===== src/rtl/dct_transpose_buf_if.sv =====
// Handshake/bus bundle between the column DCT stage, the transpose buffer
// and the row DCT stage. The master side is the surrounding pipeline; the
// slave side is the buffer itself.
interface dct_transpose_buf_if #(
    parameter int SIZE = 10
);
    // data_in[c][r]: column c, element r of a full 8x8 block
    logic [7:0][7:0][SIZE-1:0] data_in;
    logic                      load;
    logic                      out_ready;
    // data_out[j]: element "beat" of captured column j
    logic [7:0][SIZE-1:0]      data_out;
    logic                      out_valid;
    logic                      out_first;
    logic                      out_last;
    logic                      busy;
    logic                      overflow;

    modport master (
        output data_in, load, out_ready,
        input  data_out, out_valid, out_first, out_last, busy, overflow
    );

    modport slave (
        input  data_in, load, out_ready,
        output data_out, out_valid, out_first, out_last, busy, overflow
    );
endinterface


===== src/rtl/dct_transpose_buf.sv =====
// Ping-pong 8x8 transpose buffer between the column and row DCT stages.
// A whole block is captured in one edge; it then leaves one transposed
// 8-element vector per accepted beat. Two banks let capture overlap drain.
module dct_transpose_buf #(
    parameter int SIZE = 10
) (
    input  logic                clk,
    input  logic                rst,
    dct_transpose_buf_if.slave  bus
);
    typedef enum logic {
        EMPTY = 1'b0,
        FULL  = 1'b1
    } bank_state_t;

    // Block storage; contents are intentionally left unreset.
    logic [1:0][7:0][7:0][SIZE-1:0] bank;

    bank_state_t          st     [2];
    bank_state_t          st_nxt [2];
    logic                 wr_ptr, wr_ptr_nxt;
    logic                 rd_ptr, rd_ptr_nxt;
    logic [2:0]           beat, beat_nxt;
    logic                 overflow_q, overflow_nxt;

    logic                 out_valid;
    logic                 beat_acc;
    logic                 last_acc;
    logic                 load_ok;
    logic [7:0][SIZE-1:0] lane_out;

    assign out_valid = (st[rd_ptr] == FULL);
    assign beat_acc  = out_valid && bus.out_ready;
    assign last_acc  = beat_acc && (beat == 3'd7);
    // A full write bank is still usable when it is the one being freed now.
    assign load_ok   = bus.load &&
                       ((st[wr_ptr] == EMPTY) || (last_acc && (rd_ptr == wr_ptr)));

    // Control state register; asynchronous reset kills any block in flight.
    always_ff @(posedge clk or posedge rst) begin
        if (rst) begin
            st[0]      <= EMPTY;
            st[1]      <= EMPTY;
            wr_ptr     <= 1'b0;
            rd_ptr     <= 1'b0;
            beat       <= 3'd0;
            overflow_q <= 1'b0;
        end else begin
            st         <= st_nxt;
            wr_ptr     <= wr_ptr_nxt;
            rd_ptr     <= rd_ptr_nxt;
            beat       <= beat_nxt;
            overflow_q <= overflow_nxt;
        end
    end

    // Next-state: drain first, then load, so a same-cycle refill of the
    // bank being freed leaves it FULL.
    always_comb begin
        st_nxt[0]    = st[0];
        st_nxt[1]    = st[1];
        wr_ptr_nxt   = wr_ptr;
        rd_ptr_nxt   = rd_ptr;
        beat_nxt     = beat;
        overflow_nxt = overflow_q;
        if (beat_acc) begin
            beat_nxt = 3'(beat + 3'd1);
            if (beat == 3'd7) begin
                st_nxt[rd_ptr] = EMPTY;
                rd_ptr_nxt     = ~rd_ptr;
            end
        end
        if (bus.load) begin
            if (load_ok) begin
                st_nxt[wr_ptr] = FULL;
                wr_ptr_nxt     = ~wr_ptr;
            end else begin
                overflow_nxt   = 1'b1;
            end
        end
    end

    // Block capture into the write bank on an accepted load.
    always_ff @(posedge clk) begin
        if (load_ok) begin
            bank[wr_ptr] <= bus.data_in;
        end
    end

    // Per-lane transposed read: lane j emits element "beat" of column j.
    for (genvar j = 0; j < 8; j++) begin : g_lane
        assign lane_out[j] = out_valid ? bank[rd_ptr][j][beat] : '0;
    end

    assign bus.data_out  = lane_out;
    assign bus.out_valid = out_valid;
    assign bus.out_first = out_valid && (beat == 3'd0);
    assign bus.out_last  = out_valid && (beat == 3'd7);
    assign bus.busy      = (st[0] == FULL) && (st[1] == FULL);
    assign bus.overflow  = overflow_q;
endmodule


===== src/flat_wrapper.sv =====
// flat-port wrapper written by rule: the top's interface ports become plain ports
module dct_transpose_buf_flat 
#(
    parameter int SIZE = 10
)
  (clk, rst, bus_data_in, bus_load, bus_out_ready, bus_data_out, bus_out_valid, bus_out_first, bus_out_last, bus_busy, bus_overflow);
  dct_transpose_buf_if #(.SIZE(SIZE)) bus_i ();
  input  logic clk;
  input  logic rst;
  input wire logic [$bits(bus_i.data_in)-1:0] bus_data_in;
  input wire logic [$bits(bus_i.load)-1:0] bus_load;
  input wire logic [$bits(bus_i.out_ready)-1:0] bus_out_ready;
  output wire logic [$bits(bus_i.data_out)-1:0] bus_data_out;
  output wire logic [$bits(bus_i.out_valid)-1:0] bus_out_valid;
  output wire logic [$bits(bus_i.out_first)-1:0] bus_out_first;
  output wire logic [$bits(bus_i.out_last)-1:0] bus_out_last;
  output wire logic [$bits(bus_i.busy)-1:0] bus_busy;
  output wire logic [$bits(bus_i.overflow)-1:0] bus_overflow;
  assign bus_i.data_in = bus_data_in;
  assign bus_i.load = bus_load;
  assign bus_i.out_ready = bus_out_ready;
  assign bus_data_out = bus_i.data_out;
  assign bus_out_valid = bus_i.out_valid;
  assign bus_out_first = bus_i.out_first;
  assign bus_out_last = bus_i.out_last;
  assign bus_busy = bus_i.busy;
  assign bus_overflow = bus_i.overflow;
  dct_transpose_buf #(.SIZE(SIZE)) u_core (.clk(clk), .rst(rst), .bus(bus_i));
endmodule

===== config.mk =====
export PLATFORM = ihp-sg13g2
export DESIGN_NAME = dct_transpose_buf_flat
export DESIGN_NICKNAME = d
export VERILOG_FILES = /design/src/rtl/dct_transpose_buf_if.sv /design/src/rtl/dct_transpose_buf.sv /design/src/flat_wrapper.sv
export SDC_FILE = /design/constraint.sdc
export NUM_CORES = 1
export LEC_CHECK = 0
export CAP_MARGIN = 10
export CORE_ASPECT_RATIO = 1.75
export CORE_MARGIN = 20
export CORE_UTILIZATION = 35
export CTS_BUF_LIST = sg13g2_buf_4 sg13g2_buf_8
export DETAILED_ROUTE_END_ITERATION = 16
export DONT_BUFFER_PORTS = 1
export HOLD_SLACK_MARGIN = 0.02
export PLACE_DENSITY = 0.48
export SYNTH_ARGS = -nofsm -noshare
export SYNTH_HDL_FRONTEND = slang
export SYNTH_SLANG_ARGS = --single-unit

===== constraint.sdc =====
create_clock -name clk -period 1.6 [get_ports clk]
set_input_delay 0.16 -clock clk [delete_from_list [all_inputs] [get_ports clk]]
set_output_delay 0.16 -clock clk [all_outputs]
set_load 0.02 [all_outputs]

Yosys cells after proc, flatten, opt, wreduce, memory -nomap -nowiden
Cells that the tools add are included.
- add/subtract/negate cells: 1
- order comparisons: 8
- eq/ne operators: 2
- mux-type cells: 43
- bitwise operators: 9
- reductions and logical operators: 15
- operator list (cell ; count):
    two-way mux 640 bit ; 3
    bitwise mux 1280 bit ; 1
    demux 640 bit (select 1 bit) ; 1
    binary-select mux 10 bit (select 3 bit) ; 8
    two-way mux 10 bit ; 16
    logical AND 1 bit ; 10
    two-way mux 1 bit ; 8
    two-way mux 2 bit ; 4
    AND reduction 2 bit ; 3
    greater-or-equal comparator 2 bit, second input constant ; 2
    less-than comparator 1 x 2 -> 1 bit, second input constant ; 2
    less-than comparator 2 x 1 -> 1 bit, second input constant ; 2
    less-than comparator 3 x 4 -> 1 bit, second input constant ; 1
    inverter 1 bit ; 4
    inverter 1 -> 2 bit ; 2
    adder 3 x 1 -> 3 bit, second input constant ; 1
    == test 3 bit, second input constant ; 1
    logical NOT 3 bit ; 1
    bitwise AND 2 bit ; 1
    demux 1 bit (select 1 bit) ; 2
    inverter 2 bit ; 1
    bitwise OR 2 bit ; 1
    == test 1 bit ; 1
    greater-or-equal comparator 1 bit, second input constant ; 1
    logical OR 1 bit ; 1
- bits in registers: 1288
- input port bits: 644
- output and inout port bits: 85
- logic and storage cells: 212

Logic depth before layout (Yosys ltp)
Gate-level depths: netlist of the first run.
- depth after elaboration: 12
- gate-level depth with buffers: 9
- gate-level depth less buffers: 6

Worst setup path after synthesis of the first run
OpenSTA, ideal clock, no wires.
- kind: register to output
- start: reg u_core.beat[1]
- end: out bus_data_out[50]
- data arrival time: 1114 ps
- data required time: 1440 ps
- setup slack: 326 ps
- cell stages (with the launch flop): 8
- path buffers: 4
- cells stage by stage: dfrbpq_1 buf_8 buf_8 buf_4 buf_2 mux4_1 a22oi_1 nand2b_1
- word-level cells in the longest chain between the ends: 3
- ends and longest elaborated chain (what ; line ; text):
    from (decl) ; dct_transpose_buf.sv:23 ; logic [2:0] beat, beat_nxt;
    from (signal assigned) ; dct_transpose_buf.sv:52 ; beat <= beat_nxt;
    binary-select mux 10 bit (select 3 bit) ; dct_transpose_buf.sv:92 ; assign lane_out[j] = out_valid ? bank[rd_ptr][j][beat] : '0;
    two-way mux 10 bit (not written as such) ; dct_transpose_buf.sv:92 ;
    two-way mux 10 bit ; dct_transpose_buf.sv:92 ;
    to (decl) ; flat_wrapper.sv:13 ; output wire logic [$bits(bus_i.data_out)-1:0] bus_data_out;
Every way passes these cells. The select of a mux whose other input is x is not followed.

Final worst setup path of the first run
- start: reg u_core.beat[1]
- end: out bus_data_out[31]
The elaborated chain is that of the path after synthesis.

==> impl_metrics.env, run 1 <==
export IMPL_stdcell_count=6339
export IMPL_cts_sinks=1288
export IMPL_syn_instance_count=3788
export IMPL_grt_max_degree=9
export IMPL_max_vdd_ir_drop_v=0.0154
export IMPL_nFillCells=17487
export IMPL_drive_gt1_share_pct=13.4
export IMPL_dp_cells=5370
export IMPL_nWellTaps=0
export IMPL_wire_per_inst_um=40.8
export IMPL_synth_area_um2=110000
export IMPL_status="complete, but fails checks"
export IMPL_grt_use_metal2_pct=21.7
export IMPL_ios=729
export IMPL_cts_tree="done"
export IMPL_violations="fanout limit, setup timing"
export IMPL_rrSetupSlack_ps=90
export IMPL_synth_area_leaders="dfrbpq_1, mux2_1, mux4_1"
export IMPL_power_leakage_uw=11.9
export IMPL_grtUsagemetal4_pct=0
export IMPL_comb_power_share_pct=35.9
export IMPL_worst_ep_required_time_ps=1440
export IMPL_num_rows=195
export IMPL_routed_wirelength_um=259000
export IMPL_yosys_warnings=1
export IMPL_antenna_found_initial=21
export IMPL_seq_area_frac_synth_pct=57.4
export IMPL_rsz0062_at_grt="yes"
export IMPL_fanout_violations=1
export IMPL_hpwl_um=206000
export IMPL_htree_levels=5
export IMPL_r2r_end="u_core.bank[813]"
export IMPL_startpoint_type="register"
export IMPL_slew_headroom_pct=84.0
export IMPL_cap_violations=0
export IMPL_clk_latency_ps=460
export IMPL_crit_fanout=8
export IMPL_hold_viol_final=0
export IMPL_drv_slew=0
export IMPL_vias=35520
export IMPL_finalSetupViolCount=82
export IMPL_drtPass1Iterations=6
export IMPL_yosysTopAreaCellShare_pct=57.4
export IMPL_grt_use_total_pct=8.98
export IMPL_startpoint="u_core.beat[1]"
export IMPL_clock_path_buffers=4
export IMPL_gp_congestion=0.559
export IMPL_p_seq_share_pct=50.5
export IMPL_areaGrowthSynthToFinish_pct=27.8
export IMPL_endpoint_kind="output port"
export IMPL_cts_inserted_buffers=203
export IMPL_synth_area_leader_cell="dfrbpq_1"
export IMPL_use_metal3_pct=14.8
export IMPL_setup_tns_ps=-17400
export IMPL_finalNetCount=6972
export IMPL_grt_ovfl_total=0
export IMPL_whs_path_depth=2
export IMPL_r2r_start="u_core.beat[1]"
export IMPL_avgSynthCellArea_um2=29.0
export IMPL_clock_power_share_pct=13.5
export IMPL_ys_flop_type="dfrbpq_1"
export IMPL_intPower_uw=103000
export IMPL_hold_path_class="primary input to register"
export IMPL_busiest_layer="Metal2"
export IMPL_period_needed_ps=1910
export IMPL_crit_path_end="bus_data_out[31]"
export IMPL_switching_share_pct=23.6
export IMPL_synth_cell_types=33
export IMPL_die_y_um=781
export IMPL_fmax_mhz=524
export IMPL_cp_arrival_ps=1750
export IMPL_start_util_pct=35.2
export IMPL_io_buffers=0
export IMPL_reg2reg_depth=9
export IMPL_die_w_um=464
export IMPL_ys_seq_elements=1288
export IMPL_finalClockSkew_ps=15.8
export IMPL_worst_pin_slew_ps=401
export IMPL_grt_pass1_wl_um=361000
export IMPL_root_buffer="buf_8"
export IMPL_fin_crit_sh_pct=119
export IMPL_core_area_um2=312000
export IMPL_detail_route_iter0_violations=1034
export IMPL_worstSetupPathType="register to output port"
export IMPL_cts_clk_slew_worst_paths_ps=30
export IMPL_power_per_cell_area_nw_per_um2=959
export IMPL_timing_final_ws_setup_ps=-309
export IMPL_dieArea_um2=362000
export IMPL_p_sw_uw=31800
export IMPL_ant_nets=0
export IMPL_drc=0
export IMPL_viasPerCell=5.60
export IMPL_grt_pass1_vias=40254
-- worst min path at each step --
stage | to | startpoint
CTS | u_core.bank[934] | bus_data_in[294]
global placement | u_core.bank[873] | bus_data_in[233]
floorplan | u_core.st[1] | bus_load
global route | u_core.bank[892] | bus_data_in[252]
finish | u_core.bank[934] | bus_data_in[294]
detailed placement | u_core.bank[863] | bus_data_in[223]
-- routing by layer --
layer / share of wire, % / wire length, um
Metal2: 54 / 140000
Metal3: 45 / 117000
Metal4: 0.43 / 1120
Metal5: 0.095 / 247
-- power groups by stage --
stage | Sequential [uW] | Combinational [uW] | Clock (uW)
2_1_floorplan | 66400 | 28900 | 0
3_3_place_gp | 68400 | 40600 | 0
3_5_place_dp | 68600 | 40700 | 0
4_1_cts | 68200 | 45800 | 18500
5_1_grt | 69200 | 51900 | 19700
6_report | 68000 | 48400 | 18200
-- cell usage in the layout, fill, tap and decap left out, types with 39 or more instances in the layout --
cell,synthesis,layout
a22oi_1,105,105
buf_4,31,80
mux2_1,1500,1494
buf_8,54,413
buf_16,99,75
dlygate4sd3_1,0,643
nor4_2,0,39
buf_2,76,143
dfrbpq_1,1288,1284
buf_1,27,198
tiehi,1,1280
mux4_1,210,210
o21ai_1,57,57
nor2_1,167,142
-- cells in the mapped netlist (2+ instances only) --
cell,n
a22oi_1,105
and2_1,2
buf_1,27
buf_16,99
buf_2,76
buf_4,31
buf_8,54
dfrbpq_1,1288
inv_1,6
mux2_1,1500
mux4_1,210
nand2_1,29
nand2b_1,59
nand3_1,2
nor2_1,167
nor2b_1,2
nor3_1,3
nor4_1,55
o21ai_1,57
xnor2_1,3
-- final cells by class --
cell class                      instances  area (um2)  share of cell area, %
Antenna cell                            4        21.8                 0.0155
Multi-Input combinational cell       2205       40500                   28.8
Inverter                                7        49.0                 0.0349
Tie cell                             1280        9290                   6.61
Clock inverter                          3        25.4                 0.0181
Sequential cell                      1288       63100                   44.9
Clock buffer                          209        4930                   3.51
Timing Repair Buffer                 1343       22600                   16.1
-- timing repair --
item                                    4_1_cts  5_1_grt
hold buffers                                643        0
pin swaps                                    56       82
endpoints found under the setup margin      147      130
hold endpoints to repair                   1296        0
gates resized for setup                     279      217
setup buffers                                32       86
-- registers in the layout (all words and copies together) (netlist names) --
| register | flops |
|---|---|
| u_core.st | 2 |
| u_core.rd_ptr | 1 |
| u_core.beat | 3 |
| u_core.bus.overflow | 1 |
| u_core.bank | 1280 |
| u_core.wr_ptr | 1 |
-- worst max-delay path: stages (launching register included) --
cell	delay, ps
dfrbpq_2	230
buf_16	110
buf_16	70
buf_16	70
buf_1	100
buf_8	100
mux4_1	220
a22oi_1	170
nand2_2	110
buf_8	100
-- cells by family after synthesis --
family                 count (synthesis)  synth area share [%]
multiplexers                        1710                  32.0
flip-flops                          1288                  57.4
AND/OR/NAND/NOR                      326                  2.47
AO/OA/AOI/OAI                        165                  1.54
other                                  1               0.00660
buffers and inverters                294                  6.49
XOR/XNOR                               4                0.0528
-- stage by stage --
stage | total power (uW) | setup WS [ps] | cell area, um2 | utilization (%) | hold slack [ps]
after floorplan | 95300 | 326 | 119000 | - | 288
after global placement | 109000 | -215 | 120000 | 38.4 | 290
after detailed placement | 109000 | -195 | 120000 | 38.4 | 291
after CTS | 132000 | -530 | 138000 | 44.2 | 74.9
after global routing | 141000 | -581 | 140000 | 45.0 | 60.0
final | 135000 | -309 | 140000 | 45.0 | 209
No activity file was read; power rests on OpenSTA's default activity.
==> inputs of run 2 (changes only) <==
Settings changed: ABC_AREA set to 1, ABC_CLOCK_PERIOD_IN_PS set to 1600, CORE_UTILIZATION 35 to 63, PLACE_DENSITY 0.48 to 0.8.
==> impl_metrics.env, run 2 <==
export IMPL_holdPathEnd="u_core.bank[939]"
export IMPL_avgSynthCellArea_um2=19.5
export IMPL_crit_fanout=7
export IMPL_gp_congestion=0.607
export IMPL_cts_tree="done"
export IMPL_grt_pass1_vias=54404
export IMPL_syn_instance_count=5620
export IMPL_die_y_um=591
export IMPL_nWellTaps=0
export IMPL_fin_crit_sh_pct=135
export IMPL_largestRegisters="u_core.bank: 1280 flops, u_core.beat: 3 flops, u_core.st: 2 flops"
export IMPL_synth_simple_area_share_pct=20.0
export IMPL_viasPerCell=7.64
export IMPL_drv_slew=0
export IMPL_cpMostUsedCell="buf_16"
export IMPL_drtPass1Iterations=5
export IMPL_drive_gt1_share_pct=19.6
export IMPL_startpoint_type="register"
export IMPL_min_from="bus_data_in[299]"
export IMPL_hold_viol_final=0
export IMPL_slew_headroom_pct=82.0
export IMPL_yosysTopAreaCellShare_pct=57.7
export IMPL_ant_nets=0
export IMPL_dieArea_um2=210000
export IMPL_reg2reg_depth=13
export IMPL_period_needed_ps=2160
export IMPL_yosys_warnings=1
export IMPL_grt_max_degree=17
export IMPL_worst_pin_slew_ps=452
export IMPL_htree_levels=5
export IMPL_setup_tns_ps=-138830
export IMPL_synth_area_um2=109000
export IMPL_root_buffer="buf_8"
export IMPL_wire_per_inst_um=49.0
export IMPL_hold_path_class="primary input to register"
export IMPL_routed_wirelength_um=408000
export IMPL_num_rows=145
export IMPL_fin_util_pct=85.6
export IMPL_ys_flop_type="dfrbpq_1"
export IMPL_path_cells="buf_2 > nor2_2 > buf_8 > buf_16 > buf_16 > buf_16 > buf_16 > buf_1 > a22oi_1 > nand3_1 > nand3_1 > nand2_2 > buf_8"
export IMPL_synth_compound_area_share_pct=5.80
export IMPL_pre_cts_ws_ps=-223
export IMPL_drc=0
export IMPL_grt_ovfl_total=0
export IMPL_synth_common_cells="nand2_1, dfrbpq_1, mux2_1"
export IMPL_regMostFlops="u_core.bank"
export IMPL_detail_route_iter0_violations=9536
export IMPL_finalNetCount=8973
export IMPL_synth_area_leaders="dfrbpq_1, nand2_1, mux2_1"
export IMPL_fmax_mhz=463
export IMPL_vias=63638
export IMPL_areaGrowthSynthToFinish_pct=34.9
export IMPL_worst_ep_required_time_ps=1440
export IMPL_r2r_end="u_core.bank[784]"
export IMPL_core_area_um2=172000
export IMPL_clock_path_buffers=4
export IMPL_power_leakage_uw=3.33
export IMPL_seq_area_frac_synth_pct=57.7
export IMPL_rsz0062_at_grt="yes"
export IMPL_cts_inserted_buffers=210
export IMPL_cts_sinks=1288
export IMPL_cp_slowest_cell="dfrbpq_2"
export IMPL_place_area_um2=124000
export IMPL_mostFrequentLayoutCell="nand2_1"
export IMPL_synth_xor_xnor_area_share_pct=0.0133
export IMPL_endpoint_kind="output port"
export IMPL_synth_cell_types=26
export IMPL_slowest_delay_ps=220
export IMPL_power_per_cell_area_nw_per_um2=992
export IMPL_clk_latency_ps=500
export IMPL_cts_clk_slew_worst_paths_ps=40
export IMPL_die_w_um=355
export IMPL_grt_pass1_wl_um=470000
export IMPL_total_power_uw=146000
export IMPL_fanout_violations=1
export IMPL_io_buffers=0
export IMPL_rrSetupSlack_ps=-330
export IMPL_cap_violations=0
export IMPL_grt_use_total_pct=19.6
export IMPL_synth_area_leader_cell="dfrbpq_1"
export IMPL_violations="fanout limit, setup timing"
export IMPL_finalSetupViolCount=1012
export IMPL_r2r_start="u_core.beat[0]"
export IMPL_nFillCells=3992
export IMPL_timing_final_ws_setup_ps=-559
export IMPL_final_cell_mix="nand2_1, dfrbpq_1, tiehi, nand2_2, dlygate4sd3_1"
export IMPL_worstSetupPathType="register to output port"
export IMPL_start_util_pct=63.5
export IMPL_synthMuxAreaShare_pct=10.6
export IMPL_whs_path_depth=3
export IMPL_max_vdd_ir_drop_v=0.0238
export IMPL_ys_seq_elements=1288
export IMPL_postLayoutCellArea_um2=148000
export IMPL_cp_arrival_ps=2000
export IMPL_status="complete, but fails checks"
export IMPL_antenna_found_initial=11
export IMPL_finalClockSkew_ps=21.0
export IMPL_ios=729
export IMPL_synth_comb_area_leader="simple AND/OR/NAND/NOR gates"
export IMPL_hpwl_um=210000
export IMPL_yosysMostFrequentCell="nand2_1"
export IMPL_largest_reg_flops=1280
## run 2: routing by layer
| metal | global-route usage [%] | share of wire, % | vias up | routed length [um] |
|---|---|---|---|---|
| Metal5 | 0.163 | 0.82 | - | 3360 |
| Metal4 | 3.45 | 20 | 480 | 83200 |
| Metal3 | 27.6 | 37 | 8431 | 150000 |
| Metal2 | 49.8 | 42 | 30268 | 172000 |
| Metal1 | - | - | 24459 | - |
## run 2: how the worst max path moves through the flow
stage,start,endpoint,slack (ps)
after CTS,u_core.beat[1],bus_data_out[15],-440
after global routing,u_core.beat[1],bus_data_out[0],-710
final,u_core.beat[1],bus_data_out[18],-560
after detailed placement,u_core.rd_ptr,u_core.bank[908],-220
after floorplan,u_core.rd_ptr,u_core.bank[1135],220
after global placement,u_core.beat[0],bus_data_out[31],-200
## run 2: cell type report
type	count	area [um2]	area share (%)
Multi-Input combinational cell	3890	40700	27.6
Sequential cell	1288	63100	42.8
Clock buffer	211	4980	3.37
Tie cell	1280	9290	6.29
Antenna cell	5	27.2	0.0184
Timing Repair Buffer	1648	29400	19.9
Inverter	11	94.3	0.0639
## run 2: worst max-delay path, delay by kind of cell (launching register included)
kind / cells / cell delay [ps]
compound gates: 1 / 120
buf+inv: 8 / 690
flops: 1 / 220
simple gates: 4 / 480
## run 2: power breakdown
group	switching [uW]	internal (uW)	total, uW
logic	29000	26000	55000
registers	7730	64500	72200
clock network	9410	9770	19200
total	46100	100000	146000
## run 2: repair_timing
action / in CTS / in global routing
setup buffers: 54 / 96
hold endpoints to repair: 1296 / 0
pin swaps: 125 / 211
setup endpoints to repair: 146 / 1360
hold buffers: 643 / 0
gates resized for setup: 379 / 543
## run 2: kinds of logic after synthesis
| kind of cell | count (synthesis) |
|---|---|
| flip-flops | 1288 |
| XOR/XNOR | 1 |
| buffers and inverters | 441 |
| other | 1 |
| AO/OA/AOI/OAI | 588 |
| AND/OR/NAND/NOR | 2661 |
| multiplexers | 640 |
## run 2: metrics by stage
stage | hold WS [ps] | cells
2_1_floorplan | 251 | 6899
3_3_place_gp | 253 | 7334
5_1_grt | 61.9 | 8333
3_5_place_dp | 256 | 7340
4_1_cts | 84.4 | 8242
6_report | 168 | 8333
==> inputs of run 3 (changes only) <==
Settings changed: ABC_AREA 1 to not set.
==> impl_metrics.env, run 3 (synthesis gave the netlist of run 1 again) <==
export IMPL_status="complete, but fails checks"
export IMPL_violations="fanout limit, setup timing"
export IMPL_nWellTaps=0
export IMPL_cap_violations=0
export IMPL_path_cells="buf_16 > buf_16 > buf_16 > buf_16 > buf_8 > mux4_1 > a22oi_1 > nand2_1 > buf_2"
export IMPL_drive_gt1_share_pct=13.8
export IMPL_endpoint_kind="output port"
export IMPL_drtPass1Iterations=5
export IMPL_antenna_found_initial=15
export IMPL_die_y_um=593
export IMPL_fin_crit_sh_pct=122
export IMPL_cts_inserted_buffers=211
export IMPL_start_util_pct=63.6
export IMPL_cts_clk_slew_worst_paths_ps=30
export IMPL_largestRegisters="u_core.bank: 1280 flops, u_core.beat: 3 flops, u_core.st: 2 flops"
export IMPL_hold_path_class="primary input to asynchronous set/reset pin"
export IMPL_viasPerCell=6.74
export IMPL_grt_ovfl_total=0
export IMPL_wire_per_inst_um=45.7
export IMPL_grt_max_degree=17
export IMPL_regMostFlops="u_core.bank"
export IMPL_cts_tree="done"
export IMPL_fmax_mhz=513
export IMPL_grt_pass1_vias=42082
export IMPL_slew_headroom_pct=83.8
export IMPL_gp_congestion=0.607
export IMPL_core_area_um2=173000
export IMPL_period_needed_ps=1950
export IMPL_grt_pass1_wl_um=375000
export IMPL_vias=42442
export IMPL_die_w_um=356
export IMPL_dr_max_layer_used="Metal5"
export IMPL_grt_use_total_pct=15.8
export IMPL_finalSetupViolCount=82
export IMPL_finalClockSkew_ps=20.2
export IMPL_nFillCells=4860
export IMPL_max_vdd_ir_drop_v=0.0111
export IMPL_htree_levels=5
export IMPL_routed_wirelength_um=288000
export IMPL_drc=0
export IMPL_fanout_violations=1
export IMPL_drv_slew=0
export IMPL_mostFrequentLayoutCell="mux2_1"
export IMPL_cpMostUsedCell="buf_16"
export IMPL_wl_metal4_um=20900
export IMPL_hpwl_um=185000
export IMPL_worst_ep_required_time_ps=1440
export IMPL_hold_viol_final=0
export IMPL_wl_metal3_um=118000
export IMPL_detail_route_iter0_violations=3816
export IMPL_rsz0062_at_grt="yes"
export IMPL_cp_slowest_cell="mux4_1"
export IMPL_setup_tns_ps=-18540
export IMPL_largest_reg_flops=1280
export IMPL_root_buffer="buf_8"
export IMPL_slowest_delay_ps=290
export IMPL_power_leakage_uw=3.52
export IMPL_timing_final_ws_setup_ps=-349
export IMPL_finalNetCount=6938
export IMPL_num_rows=145
export IMPL_wl_metal2_um=149000
export IMPL_cts_sinks=1288
export IMPL_clock_path_buffers=4
export IMPL_cp_arrival_ps=1790
export IMPL_fin_util_pct=81.3
export IMPL_power_per_cell_area_nw_per_um2=977
export IMPL_final_cell_mix="mux2_1, dfrbpq_1, tiehi, dlygate4sd3_1, buf_8"
export IMPL_worst_pin_slew_ps=406
export IMPL_fin_hold_ws_ps=100
export IMPL_crit_fanout=7
export IMPL_io_buffers=0
export IMPL_dieArea_um2=211000
export IMPL_worstSetupPathType="register to output port"
export IMPL_rrSetupSlack_ps=10
export IMPL_pre_cts_ws_ps=-89.8
export IMPL_ant_nets=0
export IMPL_areaGrowthSynthToFinish_pct=27.8
export IMPL_ios=729
export IMPL_startpoint_type="register"
export IMPL_clk_latency_ps=480
==> run 3: changes by cell type in the layout (fill, tap and decap cells not counted), sizes merged, moves of 55 or more <==
cell and delta:
nand2 -2150, mux2 +860, a22oi -443, nand3 -396, buf -343, mux4 +210, nor2 +162, nand4 -65
nand2b +57, nor4 +55
==> run 3: cell type report <==
cell class	instances	area (um2)	area share [%]
flip-flops and latches	1288	63100	44.9
multi-input cells	2205	40800	29.0
repair buffers	1301	22200	15.8
tie cells	1280	9290	6.61
clock buffers	214	5050	3.59
inverters	7	45.4	0.0323
clock inverters	1	10.9	0.00775
diodes	1	5.44	0.00387
==> run 3: worst paths after layout <==
check	startpoint	endpoint	cells past startpoint
max in group asynchronous	rst	u_core.beat[2]	1
min in group clk	bus_data_in[324]	u_core.bank[964]	2
worst max register to register	u_core.beat[2]	u_core.bank[855]	9
worst min register to register	u_core.bank[824]	u_core.bank[824]	1
worst min-delay path	rst	u_core.wr_ptr	1
worst max-delay path	u_core.beat[1]	bus_data_out[44]	9
==> run 3: report_power, final <==
group,switching (uW),total (uW),internal [uW]
sequential,6120,69300,63100
clock,8570,18500,9880
combinational,20500,49500,28900
==> run 3: critical path, delay by kind of cell (launching register included) <==
kind                   cells  cell delay (ps)
buffers and inverters      6              520
multiplexers               1              290
AO/OA/AOI/OAI              1              180
AND/OR/NAND/NOR            1               90
flip-flops                 1              230
==> run 3: routing by layer <==
| layer | vias to the layer above | global-route usage [%] |
|---|---|---|
| Metal2 | 20955 | 39.6 |
| Metal4 | 63 | 1.12 |
| Metal1 | 19048 | - |
| Metal5 | - | 0 |
| Metal3 | 2376 | 24.2 |
==> run 3: what timing repair did <==
item	CTS	global route
hold buffers	642	0
gates resized for setup	398	273
setup buffers	52	82
pin swaps	86	107
setup endpoints to repair	91	341
endpoints found under the hold margin	1288	0
==> run 3: per-stage QoR <==
stage               instance area [um2]  std cells  total power, uW
CTS                              138000       6230           130000
floorplan                        119000       5067            95300
global placement                 118000       5320           105000
detailed placement               118000       5321           106000
global route                     140000       6297           141000
finish                           140000       6297           137000
